--- src/rtl/trig_cond_pkg.sv ---
// Shared definitions for the trigger conditioner: FSM state encodings and
// default timing constants.
package trig_cond_pkg;

    typedef enum logic [1:0] {
        IDLE    = 2'b00,
        QUAL_HI = 2'b01,
        HIGH    = 2'b10,
        QUAL_LO = 2'b11
    } tc_state_e;

    localparam int DB_CYCLES_DEF = 4;
    localparam int LOCKOUT_DEF   = 6;

endpackage

--- src/rtl/trig_conditioner_sync2.sv ---
// Two-flop synchroniser for a single asynchronous bit, synchronous
// active-high reset clears both stages.
module sync2 (
    input  logic clk,
    input  logic rst,
    input  logic d,
    output logic q
);

    logic meta;

    // Shift the raw bit through two flops so only q is used downstream
    always_ff @(posedge clk) begin
        if (rst) begin
            meta <= 1'b0;
            q    <= 1'b0;
        end else begin
            meta <= d;
            q    <= meta;
        end
    end

endmodule

--- src/rtl/trig_conditioner.sv ---
// Trigger conditioner: synchronises raw_in, debounces it over DB_CYCLES
// consecutive samples and emits a one-cycle trig_out on each qualified rise.
// Optional feature macro: TRIG_LOCKOUT_EN adds a post-trigger lockout of
// LOCKOUT cycles during which qualified rises do not pulse trig_out.
//
// trig_out is a strobe with no back-pressure: a 1 means "one trigger, this
// cycle only"; the consumer must take it when it appears.
module trig_conditioner
    import trig_cond_pkg::*;
#(
    parameter int DB_CYCLES = DB_CYCLES_DEF,
    parameter int LOCKOUT   = LOCKOUT_DEF,
    parameter int GLITCH_W  = 8
) (
    input  logic                clk,
    input  logic                rst,
    input  logic                raw_in,
    output logic                trig_out,
    output logic                level_out,
    output logic [1:0]          state,
    output logic [GLITCH_W-1:0] glitch_cnt,
    output logic                busy
);

    localparam int            QW      = $clog2(DB_CYCLES + 1);
    localparam logic [QW-1:0] DB_LAST = QW'(DB_CYCLES - 1);
    localparam bit            DB_ONE  = (DB_CYCLES == 1);

    logic          sync_q;
    tc_state_e     state_q, state_d;
    logic [QW-1:0] q_cnt, q_d;
    logic          rise_d;
    logic          glitch_d;
    logic          trig_d;

    sync2 u_sync (
        .clk (clk),
        .rst (rst),
        .d   (raw_in),
        .q   (sync_q)
    );

    // State register plus the counters and the registered trigger strobe
    always_ff @(posedge clk) begin
        if (rst) begin
            state_q    <= IDLE;
            q_cnt      <= '0;
            trig_out   <= 1'b0;
            glitch_cnt <= '0;
        end else begin
            state_q  <= state_d;
            q_cnt    <= q_d;
            trig_out <= trig_d;
            if (glitch_d && (glitch_cnt != {GLITCH_W{1'b1}}))
                glitch_cnt <= glitch_cnt + GLITCH_W'(1);
        end
    end

    // Next-state logic: qualify each level change over DB_CYCLES samples
    always_comb begin
        state_d  = state_q;
        q_d      = q_cnt;
        rise_d   = 1'b0;
        glitch_d = 1'b0;
        case (state_q)
            IDLE: begin
                if (sync_q) begin
                    if (DB_ONE) begin
                        state_d = HIGH;
                        q_d     = '0;
                        rise_d  = 1'b1;
                    end else begin
                        state_d = QUAL_HI;
                        q_d     = QW'(1);
                    end
                end
            end
            QUAL_HI: begin
                if (!sync_q) begin
                    state_d  = IDLE;
                    q_d      = '0;
                    glitch_d = 1'b1;
                end else if (q_cnt == DB_LAST) begin
                    state_d = HIGH;
                    q_d     = '0;
                    rise_d  = 1'b1;
                end else begin
                    q_d = q_cnt + QW'(1);
                end
            end
            HIGH: begin
                if (!sync_q) begin
                    if (DB_ONE) begin
                        state_d = IDLE;
                        q_d     = '0;
                    end else begin
                        state_d = QUAL_LO;
                        q_d     = QW'(1);
                    end
                end
            end
            QUAL_LO: begin
                if (sync_q) begin
                    // Level bounced back before the fall qualified: no pulse
                    state_d  = HIGH;
                    q_d      = '0;
                    glitch_d = 1'b1;
                end else if (q_cnt == DB_LAST) begin
                    state_d = IDLE;
                    q_d     = '0;
                end else begin
                    q_d = q_cnt + QW'(1);
                end
            end
            default: begin
                state_d = IDLE;
                q_d     = '0;
            end
        endcase
    end

    // Output logic decoded from the registered state
    always_comb begin
        level_out = (state_q == HIGH) || (state_q == QUAL_LO);
        state     = state_q;
    end

`ifdef TRIG_LOCKOUT_EN
    localparam int LW = $clog2(LOCKOUT + 1);

    logic [LW-1:0] lock_cnt;

    // busy reflects the count before this edge's load, so a qualification
    // landing on the expiry edge (count already 0) still fires
    assign busy   = (lock_cnt != '0);
    assign trig_d = rise_d && !busy;

    // Lockout counter: reload on each emitted trigger, count down to zero
    always_ff @(posedge clk) begin
        if (rst)
            lock_cnt <= '0;
        else if (trig_d)
            lock_cnt <= LW'(LOCKOUT);
        else if (lock_cnt != '0)
            lock_cnt <= lock_cnt - LW'(1);
    end
`else
    // LOCKOUT only matters when lockout is built in; consume it here
    logic unused_lockout;

    assign unused_lockout = (LOCKOUT != 0);
    assign busy           = 1'b0;
    assign trig_d         = rise_d;
`endif

endmodule

--- config.mk ---
export PLATFORM = asap7
export DESIGN_NAME = trig_conditioner
export DESIGN_NICKNAME = d
export VERILOG_FILES = /design/src/rtl/trig_cond_pkg.sv /design/src/rtl/trig_conditioner_sync2.sv /design/src/rtl/trig_conditioner.sv
export SDC_FILE = /design/constraint.sdc
export NUM_CORES = 1
export LEC_CHECK = 0
export ABC_AREA = 1
export BUFFER_PORTS_ARGS = -buffer_cell BUFx2_ASAP7_75t_R
export CORE_MARGIN = 2.5
export CORE_UTILIZATION = 59
export CORNER = WC
export DETAILED_ROUTE_END_ITERATION = 16
export PLACE_DENSITY = 0.84
export SLEW_MARGIN = 20
export SYNTH_ARGS = -nofsm -noshare
export SYNTH_HDL_FRONTEND = slang
export SYNTH_SLANG_ARGS = --single-unit
--- constraint.sdc ---
# times in ps, capacitances in fF
create_clock -name clk -period 460 [get_ports clk]
set_input_delay 69 -clock clk [delete_from_list [all_inputs] [get_ports clk]]
set_output_delay 69 -clock clk [all_outputs]
set_load 5 [all_outputs]
Word-level counts from Yosys, hierarchy flattened
Cells that the tools add are included.
{"block": "totals", "mem_bits_rw": 0, "ff_bits": 16, "latch_bits": 0, "elab_cells": 42, "mem_bits_ro": 0, "output_inout_bits": 13, "input_bits": 3, "mem_count": 0}
{"block": "op_classes", "reduce_logical": 6, "n_eq_ne": 9, "n_lt_le_gt_ge": 0, "n_shift": 0, "muxes": 17, "bitwise_logic": 2, "mul": 0, "n_div": 0, "addsub": 2}
{"operator": "2-to-1 mux 3 bit", "n": 5}
{"operator": "2-to-1 mux 2 bit", "n": 6}
{"operator": "case mux 3 bit (4 select lines)", "n": 1}
{"operator": "adder 8 x 1 -> 8 bit (second input constant)", "n": 1}
{"operator": "!= test 8 bit (second input constant)", "n": 1}
{"operator": "case mux 2 bit (4 select lines)", "n": 1}
{"operator": "equality test 2 bit (second input constant)", "n": 2}
{"operator": "AND reduction 4 bit", "n": 1}
{"operator": "adder 3 x 1 -> 3 bit (second input constant)", "n": 1}
{"operator": "equality test 3 x 2 -> 1 bit (second input constant)", "n": 1}
{"operator": "2-to-1 mux 1 bit", "n": 3}
{"operator": "!= test 3 x 2 -> 1 bit (second input constant)", "n": 1}
{"operator": "!= test 3 bit (second input constant)", "n": 1}
{"operator": "OR reduction 3 bit", "n": 1}
{"operator": "equality test 2 x 1 -> 1 bit (second input constant)", "n": 1}
{"operator": "zero test 2 bit", "n": 1}
{"operator": "!= test 2 x 1 -> 1 bit (second input constant)", "n": 1}
{"operator": "!= test 2 bit (second input constant)", "n": 1}
{"operator": "NOT 1 bit", "n": 2}
{"operator": "case mux 1 bit (2 select lines)", "n": 1}
{"operator": "AND reduction 2 bit", "n": 1}
{"operator": "logical AND 1 bit", "n": 1}
{"operator": "logical OR 1 bit", "n": 1}

Longest topological paths before layout
Gate-level depths: netlist of the first run.
{"block": "logic_depth", "word_depth": 4, "ltp_mapped": 6}

Modules after synthesis
A second synthesis of the first run with hierarchy kept.
{"block": "unflattened", "hier_cells": 101, "area_unflattened_um2": 12.874}
{"module": "trig_conditioner", "instances": 1, "cells_per_inst": 95, "area_per_inst_um2": 11.897}
{"module": "sync2", "instances": 1, "cells_per_inst": 6, "area_per_inst_um2": 0.977}

Least setup slack after synthesis of the first run
OpenSTA, ideal clock, no wires.
{"block": "synth_path", "path_type": "register -> register", "startpoint": "register glitch_cnt[0]", "endpoint": "register glitch_cnt[3]", "path_slack_ps": 132.4, "arrival_time_ps": 297.7, "t_required_ps": 430.1, "setup_time_ps": 29.9, "path_stages_with_launch": 7, "n_path_buf": 0, "cell_sequence": "DFFHQNx1 > NOR2x2 > NAND2x2 > NOR2x2 > NOR2x2 > OAI21x1 > AOI21x1"}
{"block": "synth_via", "elab_chain_len": 2}
{"item": "start, declared", "line_no": "trig_conditioner.sv:21", "source": "output logic [GLITCH_W-1:0] glitch_cnt,"}
{"item": "start signal, assigned", "line_no": "trig_conditioner.sv:55", "source": "glitch_cnt <= glitch_cnt + GLITCH_W'(1);"}
{"item": "branches (longest 2 deep; another with adder 8 x 1 -> 8 bit)"}
Parallel ways; which one is timed is not known.
A chain may end at the register's enable or synchronous reset.

Worst setup path after layout of the first run
Same ends and word-level chain as after synthesis.

==> results of run 1 <==
## sequential cells by signal, indices dropped and copies added, names as in the netlist
name,flops
glitch_cnt,8
q_cnt,3
state,2
trig_out,1
u_sync.meta,1
u_sync.q,1
## logic make-up after synthesis
group | after synthesis | synth area share
AOI/OAI and AO/OA | 19 | 0.173
xor gates and xnor gates | 4 | 0.0508
buffers and inverters | 20 | 0.0808
DFF | 16 | 0.370
other | 1 | 0.00346
and+or+nand+nor | 40 | 0.322
## layout by cell type, fill, tap and decap left out, types with 2 or more instances in the layout
cell | netlist | routed
XOR2x2_ASAP7_75t_R | 3 | 3
AOI21x1_ASAP7_75t_R | 10 | 10
AND2x2_ASAP7_75t_R | 2 | 2
OAI21x1_ASAP7_75t_R | 6 | 6
DFFHQNx1_ASAP7_75t_R | 16 | 16
NAND2x1_ASAP7_75t_R | 16 | 16
OA21x2_ASAP7_75t_R | 2 | 2
NOR2x2_ASAP7_75t_R | 3 | 3
NOR2x1_ASAP7_75t_R | 11 | 11
INVx2_ASAP7_75t_R | 2 | 2
INVx1_ASAP7_75t_R | 14 | 14
NOR3x1_ASAP7_75t_R | 4 | 4
BUFx2_ASAP7_75t_R | 4 | 17
## report_power, final
group / total (W) / internal [W] / switching, W
clock network: 0.0000186 / 0.00000831 / 0.0000103
logic: 0.00000417 / 0.00000135 / 0.00000269
registers: 0.0000331 / 0.0000326 / 0.000000447
## cell usage after synthesis (2+ instances only)
| library cell | n |
|---|---|
| DFFHQNx1_ASAP7_75t_R | 16 |
| NOR2x2_ASAP7_75t_R | 3 |
| OA21x2_ASAP7_75t_R | 2 |
| INVx2_ASAP7_75t_R | 2 |
| NOR3x1_ASAP7_75t_R | 4 |
| AOI21x1_ASAP7_75t_R | 10 |
| OAI21x1_ASAP7_75t_R | 6 |
| AND2x2_ASAP7_75t_R | 2 |
| INVx1_ASAP7_75t_R | 14 |
| XOR2x2_ASAP7_75t_R | 3 |
| NAND2x1_ASAP7_75t_R | 16 |
| BUFx2_ASAP7_75t_R | 4 |
| NOR2x1_ASAP7_75t_R | 11 |
## path summary, 6_finish.rpt
kind                                            startpoint                    endpoint  slack (ps)
worst max register to register  glitch_cnt[0]$_SDFFE_PP0P_  glitch_cnt[3]$_SDFFE_PP0P_         104
worst max-delay path            glitch_cnt[0]$_SDFFE_PP0P_  glitch_cnt[3]$_SDFFE_PP0P_         104
worst min-delay path                                raw_in      u_sync.meta$_SDFF_PP0_          29
worst min register to register      u_sync.meta$_SDFF_PP0_         u_sync.q$_SDFF_PP0_          73
## critical path, delay by kind of cell, from the launching register on
family | cells | cell delay (ps)
AO/OA/AOI/OAI | 2 | 49
flip-flops | 1 | 114
AND/OR/NAND/NOR | 4 | 169
## cell type report
type | instances | area, sq um | area share
clock buffers | 4 | 0.335 | 0.0229
inverters | 16 | 0.729 | 0.0499
tie cells | 1 | 0.0437 | 0.00299
flip-flops and latches | 16 | 4.67 | 0.319
repair buffers | 14 | 1.02 | 0.0698
well taps | 32 | 0.933 | 0.0638
multi-input cells | 63 | 6.90 | 0.472
## metal layers
layer  track usage  vias to the layer above  wire, microns
M4          0.0192                       12             24
M2          0.0604                      408             78
M3          0.0513                       26             86
M7               0                        -              0
M5          0.0122                        0             10
M1               -                      334              -
M6               0                        0              0
## per-stage QoR
| step | worst slack, ps | std cells | utilization | power (W) | hold slack (ps) |
|---|---|---|---|---|---|
| floorplan | 132 | 100 | - | 0.0000383 | 71.7 |
| global placement | 113 | 142 | 0.729 | 0.0000387 | 73.6 |
| detailed placement | 109 | 142 | 0.729 | 0.0000387 | 74.1 |
| CTS | 103 | 146 | 0.746 | 0.0000564 | 27.1 |
| global route | 90.1 | 146 | 0.746 | 0.0000574 | 26.1 |
| finish | 104 | 146 | 0.746 | 0.0000559 | 29.1 |
==> load_flow_metrics.sql, run 1 <==
INSERT INTO impl_metrics (metric_group, metric, value, unit) VALUES
('status', 'run_status', 'finished clean', ''),
('cts', 'clock-sinks', '16', ''),
('floorplanning', 'floorplan.die_area', '92.7', 'sq um'),
('sta', 'fin_tns_setup', '0', 'ps'),
('logic_synthesis', 'synthesis.area', '12.6', 'sq um'),
('sta', 'timing.clock.skew', '5.80', 'ps'),
('power_and_ir_drop', 'max-vdd-ir-drop', '1.34', 'mV'),
('routing', 'routed_wl', '198', 'microns'),
('layout', 'fill_cells', '116', ''),
('min_path', 'whs_path_depth', '2', ''),
('routing', 'routedWlPerCell', '1.36', 'microns'),
('logic_synthesis', 'synth_top_area_share', '0.370', ''),
('routing', 'post_drt_via_cell_ratio', '5.34', ''),
('worst_setup_path', 'cpPeakStageDelay', '114', 'ps'),
('floorplanning', 'die_x', '9.63', 'microns'),
('run', 'max_cap_viol_count', '0', ''),
('place', 'place.port_buffers', '14', ''),
('global_routing', 'grt_pass1_vias', '779', ''),
('layout', 'finish.net_count', '118', ''),
('global_routing', 'global_route_wire_length_before_repair', '339', 'microns'),
('place', 'post-dp-hpwl', '162', 'microns'),
('cts', 'cts_made_buffers', '3', ''),
('routing', 'detailedRoute.firstIterationViolations', '11', ''),
('power_and_ir_drop', 'power_density', '3820', 'mW/mm^2'),
('worst_setup_path', 'path_class', 'flip-flop to flip-flop', ''),
('layout', 'post-route-cell-area', '14.6', 'sq um'),
('sta', 'tightest_slew', '120', 'ps'),
('floorplanning', 'num_rows', '16', ''),
('global_routing', 'globalRoute.totalOverflow', '0', ''),
('sta', 'relSlewSlack', '0.625', ''),
('cts', 'clk_pin_slew_worst_setup_hold_paths', '43', 'ps'),
('logic_synthesis', 'avgSynthCellArea', '0.126', 'sq um'),
('routing', 'total_vias_in_the_final_route', '780', ''),
('worst_setup_path', 'timing.critical_path.cells', 'NOR2x2, NAND2x2, NOR2x2, NOR2x2, OAI21x1, AOI21x1', ''),
('place', 'gp_routability_congestion', '0.492', ''),
('logic_synthesis', 'synth_seq_area_share', '0.370', ''),
('worst_setup_path', 'path_common_cell', 'NOR2x2_ASAP7_75t_R', ''),
('cts', 'cts_hold_repair.buffers', '0', ''),
('global_routing', 'grt_start_max_net_pins', '12', ''),
('cts', 'tritoncts', 'done', ''),
('layout', 'insertedDiodeCount', '0', ''),
('logic_synthesis', 'post_synth_main_area_contributors', 'DFFHQNx1_ASAP7_75t_R (37%), NAND2x1_ASAP7_75t_R (11%), AOI21x1_ASAP7_75t_R (9.2%)', ''),
('worst_setup_path', 'start_kind', 'flip-flop', ''),
('routing', 'drtAntennaViolNets', '0', ''),
('sta', 'final-max-slew-violation-count', '0', ''),
('layout', 'final_layout_size_suffix_gt1_frac', '0.298', ''),
('routing', 'firstDrtPassIters', '3', ''),
('logic_synthesis', 'postSynthRegisterBits', '16', ''),
('worst_setup_path', 'r2r_depth', '6', ''),
('cts', 'post_cts.resized_instances', '0', ''),
('floorplanning', 'coreArea', '19.6', 'sq um'),
('cts', 'cts_setup_buffers', '0', ''),
('place', 'place_area', '14.3', 'sq um'),
('worst_setup_path', 'timing.critical_path.to_type', 'flip-flop', ''),
('cts', 'ctsRootBufferMaster', 'BUFx2_ASAP7_75t_R', ''),
('logic_synthesis', 'yosys_warnings', '1', ''),
('logic_synthesis', 'netlist_instances', '100', ''),
('sta', 'final_hold_viol_count', '0', ''),
('floorplanning', 'boundaryPins', '16', ''),
('logic_synthesis', 'synthesis.nets', '103', ''),
('logic_synthesis', 'ys_async_sr_fraction', '0', ''),
('logic_synthesis', 'post_synth_num_cell_types', '20', ''),
('min_path', 'hold_path.class', 'input pin to flip-flop', ''),
('cts', 'htree_levels', '1', ''),
('worst_setup_path', 'slowest_stage', 'DFFHQNx1_ASAP7_75t_R', ''),
('routing', 'drt_drc_violations_left', '0', ''),
('sta', 'max_clock_freq', '2810', 'MHz'),
('layout', 'area.growth.synth_to_final', '15.8', '%'),
('logic_synthesis', 'ys_dominant_reg_cell', 'DFFHQNx1_ASAP7_75t_R', ''),
('sta', 'grt_setup_unrepaired', 'false', ''),
('logic_synthesis', 'synthDominantAreaCellType', 'DFFHQNx1_ASAP7_75t_R', ''),
('sta', 'final-setup-viol-count', '0', ''),
('global_routing', 'track_usage', '0.0290', ''),
('cts', 'worst_skew_late_latency', '65', 'ps'),
('floorplanning', 'die_h', '9.63', 'microns'),
('floorplanning', 'start_util', '0.644', ''),
('worst_setup_path', 'timing.critical_path.fanout_max', '8', ''),
('worst_setup_path', 'cp_data_required_time', '504', 'ps'),
('cts', 'max-clock-path-buffers', '2', ''),
('power_and_ir_drop', 'leakagePower', '175', 'nW'),
('worst_setup_path', 'critPathArrivalTime', '399', 'ps'),
('sta', 'period_share', '0.773', ''),
('sta', 'fin_crit', '356', 'ps');
No activity file was read; power rests on OpenSTA's default activity.
==> run 2: changes to the inputs <==
--- a/config.mk
+++ b/config.mk
@@ -8,10 +8,10 @@
 export ABC_AREA = 1
 export BUFFER_PORTS_ARGS = -buffer_cell BUFx2_ASAP7_75t_R
 export CORE_MARGIN = 2.5
-export CORE_UTILIZATION = 59
+export CORE_UTILIZATION = 55
 export CORNER = WC
 export DETAILED_ROUTE_END_ITERATION = 16
-export PLACE_DENSITY = 0.84
+export PLACE_DENSITY = 0.79
 export SLEW_MARGIN = 20
 export SYNTH_ARGS = -nofsm -noshare
 export SYNTH_HDL_FRONTEND = slang
==> constraint.sdc (replaced) <==
# times in ps, capacitances in fF
create_clock -name clk -period 330 [get_ports clk]
set_input_delay 49.5 -clock clk [delete_from_list [all_inputs] [get_ports clk]]
set_output_delay 49.5 -clock clk [all_outputs]
set_load 5 [all_outputs]
==> load_flow_metrics.sql, run 2 (synthesis results as in run 1) <==
INSERT INTO impl_metrics (metric_group, metric, value, unit) VALUES
('cts', 'cts_made_buffers', '3', ''),
('place', 'post-dp-hpwl', '175', 'microns'),
('floorplanning', 'boundaryPins', '16', ''),
('worst_setup_path', 'crit_start', 'glitch_cnt[3]$_SDFFE_PP0P_', ''),
('floorplanning', 'floorplan.die_area', '95.9', 'sq um'),
('worst_setup_path', 'cp_data_required_time', '378', 'ps'),
('cts', 'tritoncts', 'done', ''),
('cts', 'cts_hold_repair.buffers', '0', ''),
('power_and_ir_drop', 'power_density', '5030', 'mW/mm^2'),
('worst_setup_path', 'start_kind', 'flip-flop', ''),
('worst_setup_path', 'timing.critical_path.cells', 'BUFx3, NOR2x1, NAND2x2, BUFx2, XOR2x2, NAND2x1, AOI21x1', ''),
('layout', 'layout.cells.most_common', 'BUFx2_ASAP7_75t_R', ''),
('routing', 'routedWlPerCell', '1.37', 'microns'),
('worst_setup_path', 'path_delay_family', 'flip-flops', ''),
('cts', 'max-clock-path-buffers', '2', ''),
('routing', 'drt_drc_violations_left', '0', ''),
('power_and_ir_drop', 'max-vdd-ir-drop', '2.04', 'mV'),
('worst_setup_path', 'critPathArrivalTime', '368', 'ps'),
('global_routing', 'global_route_wire_length_before_repair', '347', 'microns'),
('layout', 'area.growth.synth_to_final', '24.1', '%'),
('worst_setup_path', 'r2r_depth', '7', ''),
('sta', 'tightest_slew', '123', 'ps'),
('layout', 'stdcell_count', '160', ''),
('sta', 'period_share', '0.969', ''),
('layout', 'insertedDiodeCount', '0', ''),
('layout', 'final_layout_size_suffix_gt1_frac', '0.381', ''),
('cts', 'worst_skew_late_latency', '65', 'ps'),
('routing', 'post_drt_via_cell_ratio', '5.22', ''),
('layout', 'finish.net_count', '130', ''),
('cts', 'htree_levels', '1', ''),
('worst_setup_path', 'slowest_stage', 'DFFHQNx1_ASAP7_75t_R', ''),
('sta', 'final-setup-viol-count', '0', ''),
('min_path', 'worstHoldStart', 'raw_in', ''),
('routing', 'total_vias_in_the_final_route', '835', ''),
('worst_setup_path', 'beginning_of_the_worst_register_to_register_path', 'glitch_cnt[3]$_SDFFE_PP0P_', ''),
('run', 'max_cap_viol_count', '0', ''),
('floorplanning', 'coreArea', '21.8', 'sq um'),
('layout', 'regMostFlops', 'glitch_cnt', ''),
('cts', 'ctsRootBufferMaster', 'BUFx2_ASAP7_75t_R', ''),
('place', 'place.port_buffers', '14', ''),
('layout', 'flip_flop_count_of_the_largest_register_after_layout', '8', ''),
('sta', 'fin_tns_setup', '0', 'ps'),
('sta', 'fin_crit', '320', 'ps'),
('cts', 'clk_pin_slew_worst_setup_hold_paths', '46', 'ps'),
('sta', 'relSlewSlack', '0.615', ''),
('worst_setup_path', 'crit_cells', '7', ''),
('worst_setup_path', 'worstPathBufferInverterCount', '2', ''),
('routing', 'drtAntennaViolNets', '0', ''),
('routing', 'firstDrtPassIters', '2', ''),
('layout', 'most_used_cells_in_the_layout_excluding_fill_and_tap_cells', 'BUFx2_ASAP7_75t_R (23), NAND2x1_ASAP7_75t_R (16), DFFHQNx1_ASAP7_75t_R (16), INVx1_ASAP7_75t_R (12), NOR2x1_ASAP7_75t_R (11)', ''),
('global_routing', 'track_usage', '0.0278', ''),
('worst_setup_path', 'cpPeakStageDelay', '89', 'ps'),
('sta', 'final_hold_viol_count', '0', ''),
('sta', 'grt_setup_unrepaired', 'false', ''),
('sta', 'timing.clock.skew', '4.74', 'ps'),
('power_and_ir_drop', 'leakagePower', '202', 'nW'),
('min_path', 'hold_path.class', 'input pin to flip-flop', ''),
('floorplanning', 'num_rows', '17', ''),
('place', 'gp_routability_congestion', '0.465', ''),
('sta', 'max_clock_freq', '3130', 'MHz'),
('layout', 'fill_cells', '126', ''),
('routing', 'detailedRoute.firstIterationViolations', '1', ''),
('global_routing', 'globalRoute.totalOverflow', '0', ''),
('floorplanning', 'die_h', '9.79', 'microns'),
('routing', 'routed_wl', '219', 'microns'),
('cts', 'clock-sinks', '16', ''),
('global_routing', 'grt_start_max_net_pins', '11', ''),
('global_routing', 'grt_pass1_vias', '830', ''),
('floorplanning', 'start_util', '0.579', ''),
('worst_setup_path', 'timing.critical_path.to_type', 'flip-flop', ''),
('min_path', 'whs_path_depth', '2', ''),
('place', 'post-place-cells', '153', ''),
('floorplanning', 'die_x', '9.79', 'microns'),
('worst_setup_path', 'timing.critical_path.fanout_max', '4', ''),
('sta', 'final-max-slew-violation-count', '0', ''),
('status', 'run_status', 'finished clean', ''),
('worst_setup_path', 'path_class', 'flip-flop to flip-flop', '');
-- run 2: changes by cell type in the layout (fill, tap and decap cells not counted), sizes merged --
cell and change:
BUF +12
-- run 2: worst register-to-register path, delay by kind of cell (launching register included) --
family,cells,stage delay [ps]
AOI/OAI and AO/OA,1,19
xor gates and xnor gates,1,52
buffers and inverters,2,78
DFF,1,89
and+or+nand+nor,3,64
-- run 2: worst paths after layout --
kind,slack (ps),to
setup reg to reg,10,glitch_cnt[4]$_SDFFE_PP0P_
hold reg to reg,75,u_sync.q$_SDFF_PP0_
hold / removal,9,u_sync.meta$_SDFF_PP0_
setup / recovery,10,glitch_cnt[4]$_SDFFE_PP0P_
-- run 2: through the flow --
| step | hold slack, ps | power, W | instance area (sq um) | setup slack [ps] | utilization |
|---|---|---|---|---|---|
| global route | 3.93 | 0.0000808 | 15.7 | 0.228 | 0.719 |
| detailed placement | 74.7 | 0.0000542 | 15.0 | 21.1 | 0.688 |
| global placement | 72.9 | 0.0000541 | 15.0 | 23.2 | 0.688 |
| finish | 8.54 | 0.0000789 | 15.7 | 10.3 | 0.719 |
| CTS | 7.83 | 0.0000788 | 15.4 | 2.80 | 0.706 |
| floorplan | 60.5 | 0.0000533 | 12.6 | 2.44 | - |
-- run 2: repair_timing --
item	in CTS	in global routing
gates resized for setup	4	3
hold endpoints to repair	0	0
endpoints found under the setup margin	3	3
setup buffers	0	3
cloned	0	0
-- run 2: where the power goes --
| group | switching (W) | total [W] | internal, W |
|---|---|---|---|
| registers | 0.000000546 | 0.0000461 | 0.0000455 |
| clock network | 0.0000148 | 0.0000264 | 0.0000116 |
| logic | 0.00000400 | 0.00000645 | 0.00000229 |
-- run 2: layer usage --
layer / track usage / routed length [microns] / vias to the layer above
M1: - / - / 358
M2: 0.0514 / 83 / 441
M3: 0.0590 / 113 / 26
M4: 0.0170 / 16 / 10
M5: 0.00712 / 4 / 0
M6: 0 / 0 / 0
M7: 0 / 0 / -
-- run 2: layout make-up --
type / count / area (sq um) / share of cell area
Sequential cell: 16 / 4.67 / 0.298
Tap cell: 34 / 0.991 / 0.0633
Inverter: 16 / 0.758 / 0.0484
Multi-Input combinational cell: 63 / 6.90 / 0.440
Timing Repair Buffer: 26 / 1.98 / 0.127
Tie cell: 1 / 0.0437 / 0.00279
Clock buffer: 4 / 0.335 / 0.0214
